$ cat config.mk
export PLATFORM = asap7
export DESIGN_NAME = lif_layer_tdm
export DESIGN_NICKNAME = d
export VERILOG_FILES = /design/src/rtl/lif_pkg.sv /design/src/rtl/lif_update.sv /design/src/rtl/lif_layer_tdm.sv
export SDC_FILE = /design/constraint.sdc
export NUM_CORES = 1
export LEC_CHECK = 0
export ABC_CLOCK_PERIOD_IN_PS = 1700
export BUFFER_PORTS_ARGS = -buffer_cell BUFx2_ASAP7_75t_R
export CAP_MARGIN = 15
export CORE_MARGIN = 1
export CORE_UTILIZATION = 64
export CORNER = TC
export CTS_BUF_LIST = BUFx2_ASAP7_75t_R
export CTS_CLUSTER_SIZE = 28
export DETAILED_ROUTE_END_ITERATION = 10
export PLACE_DENSITY = 0.83
export SYNTH_ARGS = -nofsm -noshare
export SYNTH_HDL_FRONTEND = slang
export SYNTH_HIERARCHICAL = 1
export SYNTH_MINIMUM_KEEP_SIZE = 0
export SYNTH_SLANG_ARGS = --single-unit
$ cat constraint.sdc
# times in ps, capacitances in fF
create_clock -name clk -period 1700 [get_ports clk]
set_input_delay 255 -clock clk [delete_from_list [all_inputs] [get_ports clk]]
set_output_delay 255 -clock clk [all_outputs]
set_load 5 [all_outputs]
$ cat src/rtl/lif_pkg.sv
`default_nettype none
// ============================================================================
//  Module   : lif_pkg
//  Purpose  : Shared opcodes, FSM state type and reset values for the LIF layer.
//  Revision : 1.0  initial release
// ============================================================================
package lif_pkg;

    localparam logic [2:0] OP_INPUTS    = 3'b000;
    localparam logic [2:0] OP_WEIGHTS   = 3'b001;
    localparam logic [2:0] OP_THRESHOLD = 3'b010;
    localparam logic [2:0] OP_SHIFT     = 3'b011;
    localparam logic [2:0] OP_CLEAR     = 3'b111;

    typedef enum logic [1:0] {
        ST_IDLE    = 2'd0,
        ST_COMPUTE = 2'd1,
        ST_DONE    = 2'd2
    } lif_state_t;

    // Replicated across the whole weight word: every synapse starts at +1.
    localparam logic        WEIGHT_INIT    = 1'b1;
    localparam int unsigned THRESHOLD_INIT = 5;

endpackage
`default_nettype wire

$ cat src/rtl/lif_update.sv
`default_nettype none
// ============================================================================
//  Module   : lif_update
//  Purpose  : Combinational single-neuron step: binary-weight sum, shift leak,
//             saturation, threshold compare and reset-by-subtraction.
//  Revision : 1.0  initial release
// ============================================================================
module lif_update #(
    parameter int N_INPUTS       = 32,
    parameter int MEMBRANE_BITS  = 8,
    parameter int THRESHOLD_BITS = 6,
    parameter int SHIFT_BITS     = 3
) (
    input  logic [N_INPUTS-1:0]             inputs,
    input  logic [N_INPUTS-1:0]             weight,
    input  logic signed [MEMBRANE_BITS-1:0] membrane,
    input  logic [THRESHOLD_BITS-1:0]       threshold,
    input  logic [SHIFT_BITS-1:0]           shift,
    output logic signed [MEMBRANE_BITS-1:0] membrane_next,
    output logic                            spike
);

    localparam int SUM_W = $clog2(N_INPUTS) + 2;
    // Two guard bits over the wider of membrane and sum so the add can never wrap.
    localparam int EXT_W = ((MEMBRANE_BITS > SUM_W) ? MEMBRANE_BITS : SUM_W) + 2;
    localparam logic signed [EXT_W-1:0] c_mem_max = EXT_W'((1 << (MEMBRANE_BITS - 1)) - 1);
    localparam logic signed [EXT_W-1:0] c_mem_min = EXT_W'(-(1 << (MEMBRANE_BITS - 1)));

    logic [SUM_W-1:0]                w_pos;
    logic [SUM_W-1:0]                w_neg;
    logic signed [SUM_W-1:0]         w_sum;
    logic signed [MEMBRANE_BITS-1:0] w_leak;
    logic signed [EXT_W-1:0]         w_m1;
    logic signed [EXT_W-1:0]         w_sat;
    logic signed [EXT_W-1:0]         w_thr;
    logic signed [EXT_W-1:0]         w_diff;

    always_comb begin
        w_pos = '0;
        w_neg = '0;
        for (int i = 0; i < N_INPUTS; i++) begin
            w_pos = w_pos + SUM_W'(inputs[i] & weight[i]);
            w_neg = w_neg + SUM_W'(inputs[i] & ~weight[i]);
        end
    end

    assign w_sum = signed'(w_pos - w_neg);

    // A zero shift means "no leak", not "leak the whole membrane".
    always_comb begin
        w_leak = '0;
        if (shift != '0) begin
            w_leak = membrane >>> shift;
        end
    end

    assign w_m1 = EXT_W'(membrane) - EXT_W'(w_leak) + EXT_W'(w_sum);

    always_comb begin
        if (w_m1 > c_mem_max) begin
            w_sat = c_mem_max;
        end else if (w_m1 < c_mem_min) begin
            w_sat = c_mem_min;
        end else begin
            w_sat = w_m1;
        end
    end

    assign w_thr         = signed'(EXT_W'(threshold));
    assign spike         = (w_sat >= w_thr);
    assign w_diff        = w_sat - w_thr;
    assign membrane_next = spike ? MEMBRANE_BITS'(w_diff) : MEMBRANE_BITS'(w_sat);

endmodule
`default_nettype wire

$ cat src/rtl/lif_layer_tdm.sv
`default_nettype none
// ============================================================================
//  Module   : lif_layer_tdm
//  Purpose  : Layer of LIF neurons sharing one update datapath, one neuron per
//             cycle, configured over a byte-wide setup bus.
//  Revision : 1.0  initial release
// ============================================================================
module lif_layer_tdm
    import lif_pkg::*;
#(
    parameter int N_INPUTS       = 32,
    parameter int N_NEURONS      = 4,
    parameter int MEMBRANE_BITS  = 8,
    parameter int THRESHOLD_BITS = 6,
    parameter int SHIFT_BITS     = 3
) (
    input  logic                             clk,
    input  logic                             rst_n,
    input  logic [7:0]                       data_in,
    input  logic [2:0]                       setup_control,
    input  logic                             setup_valid,
    input  logic [$clog2(N_NEURONS)-1:0]     neuron_sel,
    input  logic                             start,
    output logic                             busy,
    output logic                             done,
    output logic [N_NEURONS-1:0]             spikes,
    output logic signed [MEMBRANE_BITS-1:0]  membrane_out
);

    localparam int SEL_W = $clog2(N_NEURONS);

    lif_state_t                      r_state;
    logic [N_INPUTS-1:0]             r_inputs;
    logic [N_INPUTS-1:0]             r_weights [N_NEURONS];
    logic [THRESHOLD_BITS-1:0]       r_thresh  [N_NEURONS];
    logic signed [MEMBRANE_BITS-1:0] r_mem     [N_NEURONS];
    logic [SHIFT_BITS-1:0]           r_shift;
    logic [SEL_W-1:0]                r_idx;
    logic [N_NEURONS-1:0]            r_spk_acc;

    logic                            w_sel_ok;
    logic [N_INPUTS-1:0]             w_inputs_shifted;
    logic [N_INPUTS-1:0]             w_weight_shifted;
    logic signed [MEMBRANE_BITS-1:0] w_mem_next;
    logic                            w_spike;

    assign w_sel_ok = (32'(neuron_sel) < N_NEURONS);

    generate
        if (N_INPUTS > 8) begin : g_shift_wide
            assign w_inputs_shifted = {r_inputs[N_INPUTS-9:0], data_in};
            assign w_weight_shifted = {r_weights[neuron_sel][N_INPUTS-9:0], data_in};
        end else begin : g_shift_byte
            assign w_inputs_shifted = data_in;
            assign w_weight_shifted = data_in;
        end
    endgenerate

    lif_update #(
        .N_INPUTS       (N_INPUTS),
        .MEMBRANE_BITS  (MEMBRANE_BITS),
        .THRESHOLD_BITS (THRESHOLD_BITS),
        .SHIFT_BITS     (SHIFT_BITS)
    ) u_update (
        .inputs        (r_inputs),
        .weight        (r_weights[r_idx]),
        .membrane      (r_mem[r_idx]),
        .threshold     (r_thresh[r_idx]),
        .shift         (r_shift),
        .membrane_next (w_mem_next),
        .spike         (w_spike)
    );

    always_ff @(posedge clk or negedge rst_n) begin
        if (!rst_n) begin
            r_state      <= ST_IDLE;
            r_inputs     <= '0;
            r_shift      <= '0;
            r_idx        <= '0;
            r_spk_acc    <= '0;
            for (int n = 0; n < N_NEURONS; n++) begin
                r_weights[n] <= {N_INPUTS{WEIGHT_INIT}};
                r_thresh[n]  <= THRESHOLD_BITS'(THRESHOLD_INIT);
                r_mem[n]     <= '0;
            end
            spikes       <= '0;
            busy         <= 1'b0;
            done         <= 1'b0;
            membrane_out <= '0;
        end else begin
            done         <= 1'b0;
            membrane_out <= r_mem[neuron_sel];
            case (r_state)
                ST_IDLE: begin
                    // start takes priority over a setup write in the same cycle
                    if (start) begin
                        r_state <= ST_COMPUTE;
                        r_idx   <= '0;
                        busy    <= 1'b1;
                    end else if (setup_valid) begin
                        case (setup_control)
                            OP_INPUTS:    r_inputs <= w_inputs_shifted;
                            OP_WEIGHTS:   if (w_sel_ok) r_weights[neuron_sel] <= w_weight_shifted;
                            OP_THRESHOLD: if (w_sel_ok) r_thresh[neuron_sel] <= data_in[THRESHOLD_BITS-1:0];
                            OP_SHIFT:     r_shift <= data_in[SHIFT_BITS-1:0];
                            OP_CLEAR: begin
                                for (int n = 0; n < N_NEURONS; n++) begin
                                    r_mem[n] <= '0;
                                end
                            end
                            default: ;
                        endcase
                    end
                end
                ST_COMPUTE: begin
                    r_mem[r_idx]     <= w_mem_next;
                    r_spk_acc[r_idx] <= w_spike;
                    if (r_idx == SEL_W'(N_NEURONS - 1)) begin
                        r_state <= ST_DONE;
                    end else begin
                        r_idx <= r_idx + 1'b1;
                    end
                end
                ST_DONE: begin
                    spikes  <= r_spk_acc;
                    done    <= 1'b1;
                    busy    <= 1'b0;
                    r_state <= ST_IDLE;
                end
                default: r_state <= ST_IDLE;
            endcase
        end
    end

endmodule
`default_nettype wire

Word-level counts from Yosys, hierarchy flattened
Index checks and enable logic that the tools add are counted.
- output and inout bits: 14
- input bits: 17
- logic and storage cells: 270
- bits in registers: 241
- shift operators: 1
- equal/unequal tests: 13
- bitwise gates (word level): 99
- muxes and demuxes: 44
- add/subtract/negate cells: 67
- reductions and logical operators: 16
- order comparisons: 9
- operators by type and width (kind ; number):
    $add A7 B7 Y7 ; 62
    $and A1 B7 Y7 ; 32
    $not A1 Y7 ; 32
    $mux W32 ; 6
    $bmux W32 S2 ; 2
    $bwmux W128 ; 1
    $demux W32 S2 ; 1
    $pmux W32 S2 ; 1
    $mux W8 ; 7
    $mux W24 ; 2
    $and A1 B1 Y1 ; 32
    $bmux W8 S2 ; 2
    $bwmux W32 ; 1
    $bwmux W24 ; 1
    $mux W10 ; 2
    $reduce_and A4 Y1 ; 5
    $mux W6 ; 3
    $demux W8 S2 ; 1
    $bmux W6 S2 ; 1
    $demux W6 S2 ; 1
    $add A9 B7 Y10 ; 1
    $ge A10 B7 Y1 ; 1
    $gt A10 B8 Y1 const B ; 1
    $lt A10 B8 Y1 const B ; 1
    other kinds (31) ; 50

Logic depth before layout (Yosys ltp)
- word-level depth: 46
- mapped depth: 48
- depth with buffers taken out: 46

Hierarchy
Netlist, hierarchy kept.
- modules (own cells, without submodules) (module ; area each (µm²) ; seq. area each (µm²) ; cells each ; times used):
    lif_layer_tdm ; 194.541 ; 91.358 ; 1389 ; 1
    lif_update ; 45.665 ; 0.000 ; 448 ; 1

Worst setup path before layout
No wires, ideal clock.
- path kind: register to register
- from: register r_idx[0]
- to: register r_mem[6] (netlist name)
- arrival time: 1574.0 ps
- stages on the path, launching flop included: 45
- required time: 1678.3 ps
- library setup time: 21.7 ps
- slack: 104.3 ps
- clock period less this slack: 1595.7 ps
- path buffers: 4
- cell sequence: DFFASRHQNx1 > BUFx2 > BUFx2 > BUFx2 > OA211x2 > AO21x1 > INVx1 > AND2x2 > FAx1 > FAx1 > FAx1 > FAx1 > INVx1 > FAx1 > INVx1 > FAx1 > INVx1 > FAx1 > [... 9 more ...] > FAx1 > INVx1 > OA21x2 > MAJx2 > XNOR2x2 > OR5x1 > OA211x2 > BUFx3 > AND2x2 > FAx1 > INVx1 > OA211x2 > OA22x2 > OR3x1 > AO32x1 > OR3x1 > XNOR2x2 > AO32x1
- cells in the longest elaborated chain, start to end: 46
- elaborated cells on any way between the ends: 187
- classes of those cells: add/sub (66); order compare (5); shift (1); mux (17); bitwise (97); reduce/logical (1)
- RTL lines (item ; RTL line ; source):
    start: declaration ; lif_layer_tdm.sv:38 ; logic [SEL_W-1:0] r_idx;
    start signal: assignment ; lif_layer_tdm.sv:121 ; r_idx <= r_idx + 1'b1;
    $not A2 Y3 (not written as such) (*) ; lif_layer_tdm.sv:66, lif_layer_tdm.sv:67, lif_layer_tdm.sv:68 ;
    $bmux W32 S2 ; lif_layer_tdm.sv:66 ; .weight (r_weights[r_idx]),
    $mux W32 (not written as such) (2 in a row) ; lif_layer_tdm.sv:66 ;
    $not A1 Y7 ; lif_update.sv:43 ; w_neg = w_neg + SUM_W'(inputs[i] & ~weight[i]);
    $and A1 B7 Y7 ; lif_update.sv:43 ;
    $add A7 B7 Y7 (31 in a row) ; lif_update.sv:43 ;
    $sub A7 B7 Y7 ; lif_update.sv:47 ; assign w_sum = signed'(w_pos - w_neg);
    $add A9 B7 Y10 ; lif_update.sv:57 ; assign w_m1 = EXT_W'(membrane) - EXT_W'(w_leak) + EXT_W'(w_sum);
    $lt A10 B8 Y1 ; lif_update.sv:62 ; end else if (w_m1 < c_mem_min) begin
    $mux W10 ; lif_update.sv:62 ;
    $mux W10 ; lif_update.sv:60 ; if (w_m1 > c_mem_max) begin
    $sub A8 B7 Y8 or $ge A10 B7 Y1 (tied branches) ; lif_update.sv:71, lif_update.sv:70 ;
    $mux W8 (*) ; lif_update.sv:72 ; assign membrane_next = spike ? MEMBRANE_BITS'(w_diff) : MEMBRANE_BITS'(w_sat);
    named net w_mem_next[6] ; lif_layer_tdm.sv:44 ; logic signed [MEMBRANE_BITS-1:0] w_mem_next;
    $bwmux W32 (*) ; lif_layer_tdm.sv:116 ; r_mem[r_idx] <= w_mem_next;
    $pmux W32 S2 (*) ; lif_layer_tdm.sv:93 ; case (r_state)
    end signal: indexed assignment ; lif_layer_tdm.sv:116 ;
    end: declaration ; lif_layer_tdm.sv:36 ; logic signed [MEMBRANE_BITS-1:0] r_mem [N_NEURONS];
The timed path passes the listed nets; every way through them passes the cells marked *. The select of a mux whose other input is x is not followed.
A chain may end at the register's enable or synchronous reset.

Worst setup path after layout
Same ends and word-level chain as after synthesis.

==> run_results.csv <==
group,metric,value,unit
outcome,run_status,"finished clean",
critical_path,arrival,1740,ps
yosys,ys.flop_type,"DFFASRHQNx1",
critical_path,path_class,"reg2reg",
cts,root_buffer,"BUFx2",
timing,drv_slew,0,
place,place_congestion,0.620,
global_route,grt-ovfl-total,0,
global_route,grt_pass1_vias,15600,
timing,worst_pin_slew,267,ps
critical_path,cp-end-kind,"flip-flop",
timing,fmaxAchievable,605,MHz
yosys,synth-async-reset-ratio,100,%
critical_path,worstPathMaxFanout,113,
cts,cts_tree,"built",
yosys,synth_top_area_share,38.0,%
yosys,netlist_top_cells_area,"DFFASRHQNx1 38%, AO21x1 6.7%, FAx1 5.7%",
yosys,ys_seq_elements,241,
timing,setup_viol,0,
floorplan,die_x,21.4,um
floorplan,die_h,21.4,um
critical_path,crit_top_cell,"FAx1",
place,dpl.hpwl,3470,um
cts,clkSinkCount,241,
cts,clock_path_buffers,3,
critical_path,cp_slowest_cell,"FAx1",
floorplan,floorplan.die_area,457,sq um
layout,drive_gt1_share,24.4,%
yosys,yosys.area.top_type,"DFFASRHQNx1",
timing,min_period_over_period,97.3,%
critical_path,rrSetupSlack,47,ps
yosys,yosysWarningCount,33,
yosys,syn-mean-instance-area,0.131,sq um
route,drt_iter0_drc,408,
floorplan,fp.coreArea,371,sq um
yosys,synth_area,240,sq um
layout,syn2layout_area_growth,5.71,%
critical_path,cp-start-kind,"flip-flop",
floorplan,initial_core_util,64.8,%
place,numPortBuffers,30,
place,post_dp_cell_area,248,sq um
route,drcViolationCount,0,
route,dr.pass1.iters,4,
yosys,synth_cell_types,47,
run,maxCapViolCount,0,
layout,layout_common_cells,"287 x INVx1, 241 x DFFASRHQNx1, 241 x TIEHIx1",
route,drt-total-wl,5130,um
yosys,ys_seq_area_share,38.0,%
global_route,grt_max_degree,114,
critical_path,cpPeakStageDelay,135,ps
global_route,grt_first_pass_wirelength,8090,um
timing,fin_worst_skew,13.0,ps
route,route.antenna.remaining_nets,0,
route,wl_per_cell,2.31,um
cts,hold_buffers,0,
layout,antenna_cells,0,
route,vias,17500,
timing,hold_viol,0,
route,viasPerCell,7.89,
cts,numCtsBuffers,44,
timing,slew_headroom,16.5,%
cts,htreeDepth,2,
hold_path,hold_class,"reg2reg",
floorplan,ios,31,
timing,fin_crit,1653,ps
layout,fin_nets,2126,
yosys,syn-instance-count,1837,
layout,final_common_cell,"INVx1",
critical_path,critPathRequiredTime,1786,ps
layout,fin_area,254,sq um
cts,clkLatencyLatePin,110,ps
global_route,grt_use_total,13.6,%
floorplan,row_count,71,
cts,clkTransAtPathRegs,28,ps
timing,fin_hold_ws,56.6,ps
## kinds of logic after synthesis
group	Yosys count	synth area share, %
xor gates and xnor gates	28	1.88
adders and majority gates	74	6.08
buffers and inverters	425	9.92
AOI/OAI and AO/OA	527	23.3
other	1	0.0182
and+or+nand+nor	541	20.8
DFF	241	38.0
## sequential cells by signal, indices dropped and copies added, names as in the netlist
name / count
r_weights: 128
r_inputs: 32
r_mem: 32
r_thresh: 24
membrane_out: 8
r_spk_acc: 4
spikes: 4
r_shift: 3
r_idx: 2
r_state: 2
busy: 1
done: 1
## repair_timing
action,4_1_cts,5_1_grt
resized for setup,0,1
setup buffers,0,5
endpoints found under the setup margin,0,28
## cell type report
type | instances | area, sq um
multi-input cells | 1170 | 125
fillers | 1901 | 117
flip-flops and latches | 241 | 91.4
inverters | 290 | 12.7
tie cells | 241 | 10.5
repair buffers | 54 | 4.68
clock buffers | 61 | 4.45
well taps | 142 | 4.14
clock inverters | 16 | 1.04
## final timing paths
| path | startpoint | end | cells after the start |
|---|---|---|---|
| hold / removal | r_weights[29] | r_weights[29] | 1 |
| setup reg to reg | r_idx[0] | r_mem[6] | 42 |
| setup / recovery | r_idx[0] | r_mem[6] | 42 |
| hold reg to reg | r_weights[29] | r_weights[29] | 1 |
| max in group asynchronous | rst_n | r_weights[94] | 2 |
| min in group asynchronous | rst_n | r_thresh[17] | 1 |
## critical path, delay by kind of cell (launching register included)
kind                     cells  cell delay [ps]
XOR/XNOR                     2               67
buffers and inverters       10              206
AND/OR/NAND/NOR              8              236
adder cells (fa/ha/maj)     13              719
flip-flops                   1               76
AO/OA/AOI/OAI                9              297
## layer usage
metal | GRT usage (%) | wire [um]
M7 | 0 | 0
M6 | 0 | 2
M5 | 2.32 | 86
M4 | 3.05 | 864
M3 | 27.1 | 2530
M2 | 34.5 | 1650
## cells in the mapped netlist (9+ instances only)
library cell / instances
AO21x1: 185
XNOR2x2: 22
OAI21x1: 30
AOI21x1: 107
BUFx4f: 9
BUFx3: 25
INVx1: 289
AND4x1: 118
AND3x1: 26
AO22x1: 25
AND2x2: 93
OR2x2: 70
NOR2x1: 71
NAND2x1: 116
OA21x2: 82
DFFASRHQNx1: 241
AO32x1: 9
OR3x1: 22
OA211x2: 68
BUFx2: 94
FAx1: 67
## per-stage QoR
step	cells	TNS, ps	setup WS (ps)	utilization [%]
global placement	2133	0	53.0	66.9
CTS	2210	0	21.2	68.4
detailed placement	2133	0	21.9	66.9
global route	2215	-20.0	-6.97	68.5
floorplan	2077	0	104	-
finish	2215	0	46.6	68.5
Power is not shown: default switching activity piles up to over one toggle a cycle in this logic, so the estimate is an artifact.
